[src/rtl/uart_pkg.sv]
// Shared types and constants for the multi-lane UART receiver: lane FSM states and the
// four comma codes that can be recognised per lane.
package uart_pkg;

  typedef enum logic [2:0] {
    StBreak,
    StIdle,
    StStart,
    StData,
    StStop
  } lane_state_e;

  localparam int unsigned COMMA_W = 10;

  localparam logic [COMMA_W-1:0] COMMA_0 = 10'b0011111010;
  localparam logic [COMMA_W-1:0] COMMA_1 = 10'b1100000101;
  localparam logic [COMMA_W-1:0] COMMA_2 = 10'b0011111001;
  localparam logic [COMMA_W-1:0] COMMA_3 = 10'b0011111000;

  function automatic logic [COMMA_W-1:0] comma_code(input logic [1:0] sel);
    case (sel)
      2'd0:    return COMMA_0;
      2'd1:    return COMMA_1;
      2'd2:    return COMMA_2;
      default: return COMMA_3;
    endcase
  endfunction

endpackage

[src/rtl/uart_rx_lane.sv]
// One UART receive lane: 2-FF synchronizer, deframing FSM, bit-period counter and
// LSB-first shift register. o_done is a combinational strobe in the stop-sample cycle.
module uart_rx_lane
  import uart_pkg::*;
#(
  parameter int unsigned DATA_W   = 10,
  parameter int unsigned CLKDIV_W = 10
) (
  input  logic                i_clk,
  input  logic                i_rst,
  input  logic [CLKDIV_W-1:0] i_clkdiv,
  input  logic                i_rx,
  output logic                o_done,
  output logic [DATA_W-1:0]   o_word,
  output logic                o_frame_err
);

  localparam int unsigned BitW = $clog2(DATA_W + 1);

  lane_state_e         r_state, w_state_next;
  logic [1:0]          r_sync;
  logic [CLKDIV_W-1:0] r_div;
  logic [CLKDIV_W-1:0] r_cnt;
  logic [BitW-1:0]     r_bit;
  logic [DATA_W-1:0]   r_shift;
  logic                r_frame_err;
  logic                w_rx;
  logic                w_tick;
  logic                w_last_bit;
  logic                w_shift_en;
  logic                w_fe_set;
  logic [CLKDIV_W-1:0] w_start_cnt;

  assign w_rx        = r_sync[1];
  assign w_tick      = (r_cnt == '0);
  assign w_last_bit  = (r_bit == BitW'(DATA_W - 1));
  // First sample lands mid start bit, floor(div/2) cycles after the falling edge.
  assign w_start_cnt = (i_clkdiv >> 1) - CLKDIV_W'(1);

  always_ff @(posedge i_clk) begin
    if (i_rst) begin
      r_state <= StBreak;
    end else begin
      r_state <= w_state_next;
    end
  end

  always_comb begin
    w_state_next = r_state;
    case (r_state)
      StBreak: if (w_rx) w_state_next = StIdle;
      StIdle:  if (!w_rx) w_state_next = StStart;
      StStart: if (w_tick) w_state_next = w_rx ? StIdle : StData;
      StData:  if (w_tick && w_last_bit) w_state_next = StStop;
      StStop:  if (w_tick) w_state_next = w_rx ? StIdle : StBreak;
      default: w_state_next = StBreak;
    endcase
  end

  always_comb begin
    o_done     = 1'b0;
    w_fe_set   = 1'b0;
    w_shift_en = 1'b0;
    case (r_state)
      StData: w_shift_en = w_tick;
      StStop: begin
        o_done   = w_tick & w_rx;
        w_fe_set = w_tick & ~w_rx;
      end
      default: ;
    endcase
  end

  always_ff @(posedge i_clk) begin
    if (i_rst) begin
      r_sync      <= 2'b00;
      r_div       <= '0;
      r_cnt       <= '0;
      r_bit       <= '0;
      r_shift     <= '0;
      r_frame_err <= 1'b0;
    end else begin
      r_sync      <= {r_sync[0], i_rx};
      r_frame_err <= w_fe_set;
      case (r_state)
        StIdle: begin
          if (!w_rx) begin
            r_div <= i_clkdiv;
            r_cnt <= w_start_cnt;
            r_bit <= '0;
          end
        end
        StStart, StData, StStop: begin
          r_cnt <= w_tick ? (r_div - CLKDIV_W'(1)) : (r_cnt - CLKDIV_W'(1));
          if (w_shift_en) begin
            r_shift <= {w_rx, r_shift[DATA_W-1:1]};
            r_bit   <= r_bit + BitW'(1);
          end
        end
        default: ;
      endcase
    end
  end

  assign o_word      = r_shift;
  assign o_frame_err = r_frame_err;

endmodule

[src/rtl/uart_rx_mlane.sv]
// Multi-lane UART receiver top: per-lane holding registers, cross-lane alignment,
// comma compare and the valid/ready output stage with overrun detection.
module uart_rx_mlane
  import uart_pkg::*;
#(
  parameter int unsigned PORTCOUNT = 5,
  parameter int unsigned DATA_W    = 10,
  parameter int unsigned CLKDIV_W  = 10
) (
  input  logic                        CLK,
  input  logic                        RST,
  input  logic [CLKDIV_W-1:0]         clkdiv,
  input  logic [1:0]                  comma_sel,
  input  logic [PORTCOUNT-1:0]        uart_in,
  output logic [PORTCOUNT*DATA_W-1:0] data,
  output logic [PORTCOUNT-1:0]        comma,
  output logic                        data_valid,
  input  logic                        data_ready,
  output logic [PORTCOUNT-1:0]        frame_err,
  output logic [PORTCOUNT-1:0]        overrun_err,
  output logic                        rx_err
);

  logic [PORTCOUNT-1:0]             w_done;
  logic [PORTCOUNT-1:0][DATA_W-1:0] w_word;
  logic [PORTCOUNT-1:0]             w_fe;
  logic [PORTCOUNT-1:0]             w_comma_hit;
  logic                             w_xfer;

  logic [PORTCOUNT-1:0][DATA_W-1:0] r_hold;
  logic [PORTCOUNT-1:0]             r_hold_valid;
  logic [PORTCOUNT-1:0]             r_ovr;
  logic [PORTCOUNT*DATA_W-1:0]      r_data;
  logic [PORTCOUNT-1:0]             r_comma;
  logic                             r_data_valid;

  for (genvar i = 0; i < PORTCOUNT; i++) begin : g_lane
    uart_rx_lane #(
      .DATA_W  (DATA_W),
      .CLKDIV_W(CLKDIV_W)
    ) u_lane (
      .i_clk      (CLK),
      .i_rst      (RST),
      .i_clkdiv   (clkdiv),
      .i_rx       (uart_in[i]),
      .o_done     (w_done[i]),
      .o_word     (w_word[i]),
      .o_frame_err(w_fe[i])
    );
  end

  if (DATA_W == COMMA_W) begin : g_comma
    logic [COMMA_W-1:0] w_code;
    assign w_code = comma_code(comma_sel);
    for (genvar i = 0; i < PORTCOUNT; i++) begin : g_cmp
      assign w_comma_hit[i] = (r_hold[i] == w_code);
    end
  end else begin : g_no_comma
    assign w_comma_hit = '0;
  end

  assign w_xfer = (&r_hold_valid) & (~r_data_valid | data_ready);

  always_ff @(posedge CLK) begin
    if (RST) begin
      r_hold       <= '0;
      r_hold_valid <= '0;
      r_ovr        <= '0;
      r_data       <= '0;
      r_comma      <= '0;
      r_data_valid <= 1'b0;
    end else begin
      // A transfer frees every holding slot, so a same-cycle completion is never an overrun.
      r_ovr <= w_done & r_hold_valid & {PORTCOUNT{~w_xfer}};
      for (int i = 0; i < PORTCOUNT; i++) begin
        if (w_xfer) begin
          r_hold_valid[i] <= w_done[i];
          if (w_done[i]) r_hold[i] <= w_word[i];
        end else if (w_done[i] && !r_hold_valid[i]) begin
          r_hold[i]       <= w_word[i];
          r_hold_valid[i] <= 1'b1;
        end
      end
      if (w_xfer) begin
        r_data       <= r_hold;
        r_comma      <= w_comma_hit;
        r_data_valid <= 1'b1;
      end else if (data_ready) begin
        r_data_valid <= 1'b0;
      end
    end
  end

  assign data        = r_data;
  assign comma       = r_comma;
  assign data_valid  = r_data_valid;
  assign frame_err   = w_fe;
  assign overrun_err = r_ovr;
  assign rx_err      = |(w_fe | r_ovr);

endmodule

[config.mk]
export PLATFORM = ihp-sg13g2
export DESIGN_NAME = uart_rx_mlane
export DESIGN_NICKNAME = d
export VERILOG_FILES = /design/src/rtl/uart_pkg.sv /design/src/rtl/uart_rx_lane.sv /design/src/rtl/uart_rx_mlane.sv
export SDC_FILE = /design/constraint.sdc
export NUM_CORES = 1
export LEC_CHECK = 0
export BUFFER_PORTS_ARGS = -buffer_cell sg13g2_buf_2
export CAP_MARGIN = 20
export CORE_UTILIZATION = 55
export DETAILED_ROUTE_END_ITERATION = 8
export GPL_ROUTABILITY_DRIVEN = 0
export PLACE_DENSITY_LB_ADDON = 0.1
export SYNTH_ARGS = -nofsm -noshare
export SYNTH_HDL_FRONTEND = slang
export SYNTH_SLANG_ARGS = --single-unit
[constraint.sdc]
create_clock -name CLK -period 1.4 [get_ports CLK]
set_input_delay 0.28 -clock CLK [delete_from_list [all_inputs] [get_ports CLK]]
set_output_delay 0.28 -clock CLK [all_outputs]
set_load 0.05 [all_outputs]
# Word level (Yosys, flattened, before mapping)
# Cells that the tools add are included.
[op_classes]
addsub = 16
n_eq_ne = 67
mux = 108
bitwise = 27
reduce_logical = 79
[op_table]
columns = ["op", "count"]
rows = [
  ["10-bit two-way mux", 25],
  ["10-bit case mux with 2 select lines", 5],
  ["10-bit by 1-bit subtractor with 10-bit output, second input constant", 10],
  ["3-bit two-way mux", 25],
  ["3-bit case mux with 5 select lines", 5],
  ["2-bit by 1-bit != test with 1-bit output, second input constant", 30],
  ["10-bit == test", 5],
  ["10-bit logical NOT", 5],
  ["4-bit two-way mux", 10],
  ["4-bit case mux with 2 select lines", 5],
  ["2-bit AND reduction", 20],
  ["3-bit by 2-bit == test with 1-bit output, second input constant", 10],
  ["10-bit case mux with 3 select lines", 1],
  ["5-bit AND reduction", 6],
  ["1-bit two-way mux", 27],
  ["2-bit nonzero test", 11],
  ["4-bit by 1-bit adder with 4-bit output, second input constant", 5],
  ["4-bit == test, second input constant", 5],
  ["3-bit by 1-bit == test with 1-bit output, second input constant", 5],
  ["3-bit == test, second input constant", 5],
  ["3-bit logical NOT", 5],
  ["3-bit AND reduction", 5],
  ["3-bit OR reduction", 5],
  ["1-bit NOT", 12],
  ["14 further kinds", 50],
]
[totals]
regBits = 316
inputBits = 20
output_inout_bits = 67

# Logic depth before layout (Yosys ltp)
# Gate-level depths: netlist of the first run.
[depth]
word_depth = 6
mapped_depth = 11

# Hierarchy
# A second synthesis of the first run with hierarchy kept.
[unflattened]
hier_cells = 1835
area_unflattened_um2 = 29630.2
[by_module_without_submodules]
columns = ["mod", "n_inst", "cells_each", "area_each_um2", "seq_area_each_um2"]
rows = [
  ["uart_rx_lane at g_lane[0].u_lane ...", 4, 251, 3986.1, 1959.6],
  ["uart_rx_mlane", 1, 577, 9679.7, 5682.7],
  ["uart_rx_lane at g_lane[3].u_lane", 1, 254, 4006.0, 1959.6],
]

# Worst setup path before layout of the first run
# No wires, ideal clock.
[synth_path]
path_type = "flip-flop to flip-flop"
startpoint = "register g_lane[1].u_lane.r_cnt[0]"
endpoint = "register r_hold[14] in the netlist's numbering"
arrival_time_ns = 1.250
slack_ns = 0.034
path_stages_with_launch = 11
synth_period_minus_slack_ns = 1.366
cell_sequence = "dfrbpq_1 -> buf_4 -> nor4_2 -> buf_4 -> and3_1 -> buf_8 -> nand3_1 -> nand2b_1 -> buf_8 -> mux2_1 -> and2_1"
[synth_between]
elab_chain_cells = 6
[synth_rtl]
columns = ["item", "line", "rtl"]
rows = [
  ["from (decl)", "uart_rx_lane.sv:23", "logic [CLKDIV_W-1:0] r_cnt;"],
  ["from (signal assigned)", "uart_rx_lane.sv:89", "r_cnt <= w_start_cnt;"],
  ["from (signal assigned)", "uart_rx_lane.sv:94", "r_cnt <= w_tick ? (r_div - CLKDIV_W'(1)) : (r_cnt - CLKDIV_W'(1));"],
  ["10-bit logical NOT (*)", "uart_rx_lane.sv:35", "assign w_tick = (r_cnt == '0);"],
  ["1-bit bitwise AND (*)", "uart_rx_lane.sv:67", "o_done = w_tick & w_rx;"],
  ["1-bit two-way mux (*)", "uart_rx_lane.sv:64", "case (r_state)"],
  ["1-bit logical AND", "uart_rx_mlane.sv:79", "end else if (w_done[i] && !r_hold_valid[i]) begin"],
  ["2-bit nonzero test (no source line)", "-", ""],
  ["2-bit AND reduction (no source line) (*)", "-", ""],
  ["to (signal, indexed assignment)", "uart_rx_mlane.sv:78", "if (w_done[i]) r_hold[i] <= w_word[i];"],
  ["to (signal, indexed assignment)", "uart_rx_mlane.sv:80", "r_hold[i] <= w_word[i];"],
  ["to (decl)", "uart_rx_mlane.sv:30", "logic [PORTCOUNT-1:0][DATA_W-1:0] r_hold;"],
]
# Every way passes the cells marked *; elsewhere a longest branch is shown, timed or not.
# A chain may end at the register's enable or synchronous reset.

# Worst setup path after layout of the first run
[layout_path]
startpoint = "register g_lane[1].u_lane.r_frame_err"
endpoint = "output rx_err"
[layout_between]
elab_chain_cells = 2
[layout_rtl]
columns = ["item", "line", "rtl"]
rows = [
  ["from (decl)", "uart_rx_lane.sv:26", "logic r_frame_err;"],
  ["from (signal assigned)", "uart_rx_lane.sv:84", "r_frame_err <= w_fe_set;"],
  ["5-bit bitwise OR", "uart_rx_mlane.sv:99", "assign rx_err = |(w_fe | r_ovr);"],
  ["5-bit OR reduction", "uart_rx_mlane.sv:99", ""],
  ["to (decl)", "uart_rx_mlane.sv:21", "output logic rx_err"],
]
# Every way passes these cells.

==> results of run 1 <==
==> cell usage after synthesis, drive strengths merged <==
| master | number |
|---|---|
| nand2 | 435 |
| dfrbpq | 316 |
| a21oi | 298 |
| buf | 253 |
| nor2 | 110 |
| o21ai | 82 |
| and2 | 53 |
| nor3 | 52 |
| a22oi | 45 |
| nor2b | 41 |
| nor4 | 41 |
| nand3 | 32 |
| nand2b | 31 |
| inv | 30 |
| a21o | 25 |
| xor2 | 25 |
| mux2 | 24 |
| nand4 | 23 |
| or2 | 21 |
| xnor2 | 18 |
| a221oi | 16 |
| or4 | 12 |
| and3 | 9 |
| nand3b | 9 |
| and4 | 8 |
| or3 | 6 |
| tiehi | 1 |
==> worst max path at each step <==
stage | slack, ns | startpoint | depth (start not counted) | endpoint
after floorplan | 0.03 | g_lane[1].u_lane.r_cnt[0] | 10 | r_hold[14]
after global placement | 0.02 | clkdiv[1] | 8 | g_lane[3].u_lane.r_cnt[8]
after detailed placement | -0.02 | g_lane[4].u_lane.r_cnt[0] | 8 | r_hold[44]
after CTS | 0.008 | g_lane[4].u_lane.r_cnt[8] | 8 | r_hold[44]
after global routing | -0.04 | g_lane[4].u_lane.r_cnt[3] | 7 | g_lane[4].u_lane.r_bit[3]
final | 0.02 | g_lane[1].u_lane.o_frame_err | 3 | rx_err
==> repair_timing <==
action / 4_1_cts / 5_1_grt
hold buffers: 0 / 0
pin swaps: 1 / 15
gates cloned: 0 / 0
gates resized for setup: 2 / 42
setup endpoints to repair: 6 / 98
setup buffers: 1 / 8
==> power by group <==
group / internal (mW) / total [mW] / switching (mW)
registers: 13.4 / 13.8 / 0.483
clock network: 4.62 / 7.24 / 2.63
logic: 3.49 / 8.55 / 5.06
total: 21.5 / 29.6 / 8.17
==> final cells by class <==
class	count	share of cell area [%]
Tie cell	316	6.29
Clock inverter	1	0.0299
Timing Repair Buffer	359	9.06
Clock buffer	49	5.56
Sequential cell	316	42.5
Inverter	30	0.448
Multi-Input combinational cell	1416	36.1
==> through the flow <==
stage / hold WS (ns) / instance area (sq um) / setup WS (ns) / setup TNS [ns] / utilization (%)
final: 0.118 / 36400 / 0.0230 / 0 / 65.7
after global routing: 0.0782 / 36400 / -0.0384 / -0.302 / 65.7
after CTS: 0.0860 / 36200 / 0.00810 / 0 / 65.3
after detailed placement: 0.252 / 34100 / -0.0245 / -0.0688 / 61.6
after global placement: 0.249 / 34100 / 0.0188 / 0 / 61.6
after floorplan: 0.246 / 33200 / 0.0335 / 0 / -
==> worst max-delay path, delay by kind of cell, from the launching register on <==
kind	cells	cell delay (ns)
and+or+nand+nor	2	0.45
DFF	1	0.20
buffers and inverters	1	0.14
==> flip-flops by register name, summed over array words and instances, names as in the netlist, 10 cells and up <==
name	flops
data	50
g_lane.u_lane.o_word	50
g_lane.u_lane.r_bit	20
g_lane.u_lane.r_cnt	50
g_lane.u_lane.r_div	50
g_lane.u_lane.r_state	15
g_lane.u_lane.r_sync	10
r_hold	50
==> logic make-up (layout without fill, tap and decap cells) <==
group	count (synthesis)	after routing	share of synthesized area, %
AND/OR/NAND/NOR	883	883	24.3
AO/OA/AOI/OAI	466	466	14.5
flip-flops	316	316	50.0
buffers and inverters	283	439	7.72
XOR/XNOR	43	43	2.02
multiplexers	24	24	1.41
other	1	316	0.0235
==> layer usage <==
| layer | GRT usage, % | wire, um | vias to the layer above |
|---|---|---|---|
| Metal3 | 16.3 | 25800 | 285 |
| Metal4 | 0.278 | 1700 | 4 |
| Metal5 | 0 | 26 | - |
| Metal1 | - | - | 7627 |
| Metal2 | 25.0 | 30400 | 6461 |
==> out/metrics.yaml, run 1 <==
route:
  routed_wl_mm: 58.0
  detail_route.wl_per_cell_um: 23.3
  route.detailed.drc: 0
  ant_nets: 0
  initialDrtViolationCount: 761
  vias_per_cell: 5.78
  first_pass_iters: 4
  num_vias: 14377
floorplanning:
  fp.dieH_um: 272
  placeableCoreArea_sq_um: 55500
  dieArea_sq_um: 74100
  die_w_um: 272
  io_pins: 87
  rows: 62
  num_tap_cells: 0
  start_util_pct: 55.8
global_routing:
  grt_pass1_vias: 14479
  grt_pass1_wl_mm: 92.1
  antenna_found_initial: 0
  grt_overflow_total: 0
  grt_usage_pct: 10.2
  grt_max_degree: 9
worst_hold_path:
  hold_path_end: "g_lane[4].u_lane.r_sync[0]"
  hold_depth: 2
  hp-start: "uart_in[4]"
  hold_path_class: "in2reg"
power:
  power_mw: 29.6
  p_leak_nw: 1370
  powerDensity_nw_per_um2: 813
  irDropWorstVdd_mv: 26.7
logic_synthesis:
  ys_types: 34
  avgSynthCellArea_sq_um: 15.3
  synthCells: 2016
  yosysWarnings: 1
  ys_seq_elements: 316
  synth_top_area_share_pct: 50.0
  syn_area_sq_um: 30900
  netlist.top_cell.by_area: "dfrbpq_1"
  ys_top_cells_by_area: "dfrbpq_1, nand2_1, a21oi_1, buf_1, nor2_1"
  seq_area_frac_synth_pct: 50.0
cts:
  cts_tree: "done"
  root_buffer: "buf_8"
  clockBufferDepth: 3
  cts-buffers-inserted: 49
  clk_pin_slew_ns: 0.03
  clk_latency_ns: 0.31
  clock_sinks: 316
  htreeDepth: 3
worst_setup_path:
  cp_max_fo: 2
  path_cells: "nor4_2, nand3_1, buf_8"
  r2r_slack_ns: 0.04
  critPathKind: "reg2out"
  r2r-end: "g_lane[4].u_lane.r_bit[3]"
  cp_slowest_stage_delay_ns: 0.24
  r2r_cells: 7
  worst_path_max_delay_cell: "nor4_2"
  cp.required_ns: 1.12
  worstPathArrival_ns: 1.10
  r2r-start: "g_lane[4].u_lane.r_cnt[3]"
  start_kind: "register"
  cp-end-kind: "output pin"
timing:
  rsz0062_at_grt: "yes"
  max-slew-margin-rel_pct: 85.2
  finalHoldViolations: 0
  worst_pin_slew_ns: 0.371
  drv_fanout: 0
  fin_crit_sh_pct: 98.4
  period_needed_ns: 1.38
  max_freq_mhz: 726
  skew_ns: 0.00915
  finalMaxSlewViolations: 0
  setup_violations: 0
finish:
  fin_cells: 2487
  areaGrowthSynthToFinish_pct: 17.8
  final_common_cell: "nand2_1"
  mostFrequentLayoutCells: "nand2_1, tiehi, dfrbpq_1"
  final_layout_size_suffix_gt1_share_pct: 10.1
  seq_area_sq_um: 15500
  antenna_cells: 0
  multi_input_area_sq_um: 13200
  n_fill_cell: 2802
  nets: 2508
place:
  placed_cells: 2428
  port_buffers: 86
  hpwl_mm: 45.4
job:
  maxCapViolCount: 0
outcome:
  outcome: "complete, no violations"
Note: power is estimated with default switching activity, not from simulation.
==> run 2, diff against run 1 <==
--- a/config.mk
+++ b/config.mk
@@ -7,7 +7,7 @@
 export LEC_CHECK = 0
 export BUFFER_PORTS_ARGS = -buffer_cell sg13g2_buf_2
 export CAP_MARGIN = 20
-export CORE_UTILIZATION = 55
+export CORE_UTILIZATION = 51
 export DETAILED_ROUTE_END_ITERATION = 8
 export GPL_ROUTABILITY_DRIVEN = 0
 export PLACE_DENSITY_LB_ADDON = 0.1
==> out/metrics.yaml, run 2 (synthesis results as in run 1) <==
outcome:
  outcome: "complete, no violations"
timing:
  fin_crit_sh_pct: 97.4
  skew_ns: 0.0175
  period_needed_ns: 1.36
  rsz0062_at_grt: "yes"
  tns_ns: 0
  finalMaxSlewViolations: 0
  max_freq_mhz: 733
  setup_violations: 0
  max-slew-margin-rel_pct: 83.1
  finalHoldViolations: 0
  worst_pin_slew_ns: 0.425
  drv_fanout: 0
power:
  irDropWorstVdd_mv: 38.9
  combPwrFrac_pct: 29.5
  cellInternalPower_mw: 21.5
  p_leak_nw: 1610
  powerDensity_nw_per_um2: 816
  p_sw_mw: 8.31
  switching_share_pct: 27.9
  p_seq_share_pct: 46.3
  power_mw: 29.8
  pwr-share-clk_pct: 24.1
cts:
  cts-buffers-inserted: 49
  htreeDepth: 3
  clk_latency_ns: 0.31
  clock_sinks: 316
  root_buffer: "buf_8"
  clockBufferDepth: 3
  cts_tree: "done"
  clk_pin_slew_ns: 0.03
floorplanning:
  placeableCoreArea_sq_um: 59500
  start_util_pct: 52.0
  dieArea_sq_um: 79100
  fp.dieH_um: 281
  io_pins: 87
  die_w_um: 281
  num_tap_cells: 0
  rows: 64
route:
  num_vias: 14392
  ant_nets: 0
  route.detailed.drc: 0
  detail_route.wl_per_cell_um: 23.6
  vias_per_cell: 5.76
  first_pass_iters: 4
  routed_wl_mm: 58.9
  initialDrtViolationCount: 687
global_routing:
  grt_usage_pct: 9.58
  antenna_found_initial: 0
  grt_pass1_wl_mm: 93.5
  grt_overflow_total: 0
  grt_max_degree: 9
  grt_pass1_vias: 14771
worst_setup_path:
  cp-end-kind: "register"
  critPathKind: "reg2reg"
  cp_max_fo: 8
  cp.required_ns: 1.57
  worstPathArrival_ns: 1.54
  start_kind: "register"
  r2r_cells: 7
finish:
  n_fill_cell: 3149
  areaGrowthSynthToFinish_pct: 18.0
  nets: 2520
  mostFrequentLayoutCells: "nand2_1, dfrbpq_1, tiehi"
  final_common_cell: "nand2_1"
  final_layout_size_suffix_gt1_share_pct: 9.72
  antenna_cells: 0
worst_hold_path:
  hold_path_class: "in2reg"
  hold_depth: 2
place:
  hpwl_mm: 45.8
  port_buffers: 86
job:
  maxCapViolCount: 0
## run 2: final timing paths
check | slack [ns] | start | endpoint
max | 0.04 | g_lane[3].u_lane.r_cnt[2] | g_lane[3].u_lane.r_bit[1]
max reg2reg | 0.04 | g_lane[3].u_lane.r_cnt[2] | g_lane[3].u_lane.r_bit[1]
min reg2reg | 0.26 | g_lane[0].u_lane.r_sync[0] | g_lane[0].u_lane.r_sync[1]
min | 0.13 | uart_in[4] | g_lane[4].u_lane.r_sync[0]
## run 2: power groups by stage
stage / sequential, mW / clock, mW / combinational (mW)
after detailed placement: 13.9 / 0 / 8.25
after floorplan: 13.6 / 0 / 6.84
final: 13.8 / 7.19 / 8.80
after CTS: 13.8 / 7.30 / 8.32
after global placement: 13.9 / 0 / 8.03
after global routing: 13.9 / 7.62 / 9.66
## run 2: what timing repair did
action,in CTS,in global routing
setup endpoints to repair,10,104
hold buffers,0,0
gates resized for setup,1,26
setup buffers,2,15
pin swaps,5,13
hold endpoints to repair,0,0
## run 2: metal layers
metal / vias to the layer above / global-route usage [%] / wire (um)
Metal5: - / 0 / 0
Metal4: 0 / 0.200 / 1700
Metal3: 327 / 15.8 / 26900
Metal2: 6410 / 23.0 / 30300
Metal1: 7655 / - / -
## run 2: through the flow
stage               cells  hold WS (ns)  utilization [%]  instance area [sq um]  setup WS, ns
finish               2499         0.129             61.4                  36500        0.0360
global route         2499        0.0898             61.4                  36500       -0.0271
CTS                  2484        0.0920             61.0                  36300       0.00548
detailed placement   2432         0.252             57.6                  34200       -0.0856
global placement     2432         0.249             57.6                  34200       -0.0601
floorplan            2331         0.246                -                  33200        0.0335
## run 2: final cells by class
class / count / area [sq um] / share of cell area, %
inverter: 30 / 163 / 0.447
multi-input combinational: 1416 / 13100 / 36.0
clock inverter: 1 / 10.9 / 0.0298
timing repair buffer: 371 / 3410 / 9.34
clock buffer: 49 / 2030 / 5.55
tie: 316 / 2290 / 6.28
sequential: 316 / 15500 / 42.4
## run 2: critical path: stages (launching register included)
cell	delay, ns
dfrbpq_1	0.20
nor4_2	0.21
and3_2	0.26
and3_1	0.16
buf_2	0.12
nand2_1	0.08
xnor2_1	0.10
nor3_1	0.09
==> run 3, diff against run 2 <==
--- a/config.mk
+++ b/config.mk
@@ -11,6 +11,7 @@
 export DETAILED_ROUTE_END_ITERATION = 8
 export GPL_ROUTABILITY_DRIVEN = 0
 export PLACE_DENSITY_LB_ADDON = 0.1
+export RECOVER_POWER = 100
 export SYNTH_ARGS = -nofsm -noshare
 export SYNTH_HDL_FRONTEND = slang
 export SYNTH_SLANG_ARGS = --single-unit
==> out/metrics.yaml, run 3 (synthesis results as in run 1) <==
timing:
  finalHoldViolations: 0
  worst_pin_slew_ns: 0.428
  period_needed_ns: 1.37
  max_freq_mhz: 732
  skew_ns: 0.0159
  rsz0062_at_grt: "yes"
  max-slew-margin-rel_pct: 82.9
  timing.final.ws_setup_ns: 0.0335
  fin_crit_sh_pct: 97.6
  finalMaxSlewViolations: 0
  setup_violations: 0
  drv_fanout: 0
place:
  port_buffers: 86
  placed_cells: 2432
  hpwl_mm: 45.8
  placed_area_sq_um: 34200
  place_ws_ns: -0.0856
floorplanning:
  placeableCoreArea_sq_um: 59500
  dieArea_sq_um: 79100
  fp.dieH_um: 281
  rows: 64
  num_tap_cells: 0
  io_pins: 87
  die_w_um: 281
  start_util_pct: 52.0
outcome:
  outcome: "complete, no violations"
power:
  p_leak_nw: 1610
  powerDensity_nw_per_um2: 817
  p_seq_share_pct: 46.4
  cellInternalPower_mw: 21.5
  irDropWorstVdd_mv: 38.7
  pwr-share-clk_pct: 24.1
  switching_share_pct: 27.9
  p_sw_mw: 8.29
  combPwrFrac_pct: 29.5
worst_setup_path:
  cp_max_fo: 8
  setup.worst_path.end: "g_lane[3].u_lane.r_bit[1]"
  critPathKind: "reg2reg"
  critPathLaunch: "g_lane[3].u_lane.r_cnt[2]"
  cp_slowest_stage_delay_ns: 0.26
  path_delay_family: "simple AND/OR/NAND/NOR gates"
  r2r-start: "g_lane[3].u_lane.r_cnt[2]"
  worstPathArrival_ns: 1.54
  cp-end-kind: "register"
  r2r_slack_ns: 0.03
  crit_cells: 7
  cp.required_ns: 1.57
  r2r_cells: 7
  path_cells: "nor4_2, and3_2, and3_1, buf_2, nand2_1, xnor2_1, nor3_1"
  crit_buf_inv: 1
  r2r-end: "g_lane[3].u_lane.r_bit[1]"
  worst_path_max_delay_cell: "and3_2"
  start_kind: "register"
cts:
  root_buffer: "buf_8"
  hold_buffers: 0
  clk_pin_slew_ns: 0.03
  cts-buffers-inserted: 49
  htreeDepth: 3
  clockBufferDepth: 3
  cts_tree: "done"
  clk_latency_ns: 0.31
  clock_sinks: 316
finish:
  final_layout_size_suffix_gt1_share_pct: 8.52
  areaGrowthSynthToFinish_pct: 17.8
  seq_area_sq_um: 15500
  antenna_cells: 0
  final_common_cell: "nand2_1"
  fin_cells: 2499
  fin_area_sq_um: 36400
  n_fill_cell: 3170
  nets: 2520
  multi_input_area_sq_um: 13100
  utilization_pct: 61.3
  mostFrequentLayoutCells: "nand2_1, dfrbpq_1, tiehi"
route:
  num_vias: 14367
  vias_per_cell: 5.75
  first_pass_iters: 4
  detail_route.wl_per_cell_um: 23.6
  initialDrtViolationCount: 659
  route.detailed.drc: 0
  ant_nets: 0
  routed_wl_mm: 58.9
global_routing:
  grt_pass1_vias: 14771
  grt_max_degree: 9
  grt_pass1_wl_mm: 93.5
  grtUsagemetal3_pct: 15.8
  use_metal4_pct: 0.200
  busiest_layer: "Metal2"
  grt_overflow_total: 0
  grt_usage_pct: 9.58
  antenna_found_initial: 0
  metal2_usage_pct: 23.0
job:
  maxCapViolCount: 0
worst_hold_path:
  hold_path_class: "in2reg"
==> run 3: through the flow <==
step | setup TNS [ns] | power (mW) | hold WS (ns)
3_5_place_dp | -0.496 | 22.1 | 0.252
3_3_place_gp | -0.136 | 21.9 | 0.249
2_1_floorplan | 0 | 20.5 | 0.246
6_report | 0 | 29.8 | 0.128
4_1_cts | 0 | 29.4 | 0.0920
5_1_grt | -0.0837 | 31.1 | 0.0898
==> run 3: worst min-delay path by stage <==
| stage | end | startpoint | depth (start not counted) |
|---|---|---|---|
| finish | g_lane[4].u_lane.r_sync[0] | uart_in[4] | 2 |
| global route | g_lane[4].u_lane.r_sync[0] | uart_in[4] | 2 |
| CTS | g_lane[4].u_lane.r_sync[0] | uart_in[4] | 2 |
| detailed placement | g_lane[0].u_lane.r_sync[1] | g_lane[0].u_lane.r_sync[0] | 1 |
| global placement | g_lane[0].u_lane.r_sync[1] | g_lane[0].u_lane.r_sync[0] | 1 |
| floorplan | g_lane[0].u_lane.r_sync[1] | g_lane[0].u_lane.r_sync[0] | 1 |
==> run 3: layout make-up <==
type                    count  share of cell area [%]
clock buffers              49                    5.56
clock inverters             1                  0.0299
inverters                  30                   0.448
multi-input cells        1416                    36.0
flip-flops and latches    316                    42.5
tie cells                 316                    6.29
repair buffers            371                    9.15
==> run 3: worst register-to-register path, stage by stage, from the launching register on <==
cell	delay, ns
dfrbpq_1	0.20
nor4_2	0.21
and3_2	0.26
and3_1	0.16
buf_2	0.12
nand2_1	0.08
xnor2_1	0.10
nor3_1	0.09
==> run 3: timing repair <==
| action | 4_1_cts | 5_1_grt |
|---|---|---|
| endpoints found under the setup margin | 10 | 104 |
| pin swaps | 5 | 13 |
| gates resized for setup | 1 | 26 |
| setup buffers | 2 | 15 |
| hold endpoints to repair | 0 | 0 |
==> run 3: per-layer routing <==
layer / share of wire [%] / routed length [um] / up-vias
Metal5: 0 / 0 / -
Metal4: 3.0 / 1770 / 0
Metal3: 46 / 26900 / 315
Metal2: 51 / 30300 / 6401
Metal1: - / - / 7651
==> run 3: power groups by stage <==
stage                     Clock [mW]  Combinational, mW  Sequential (mW)
final                           7.19               8.79             13.8
after global routing            7.62               9.65             13.9
after detailed placement           0               8.25             13.9
after global placement             0               8.03             13.9
after CTS                       7.30               8.32             13.8
after floorplan                    0               6.84             13.6
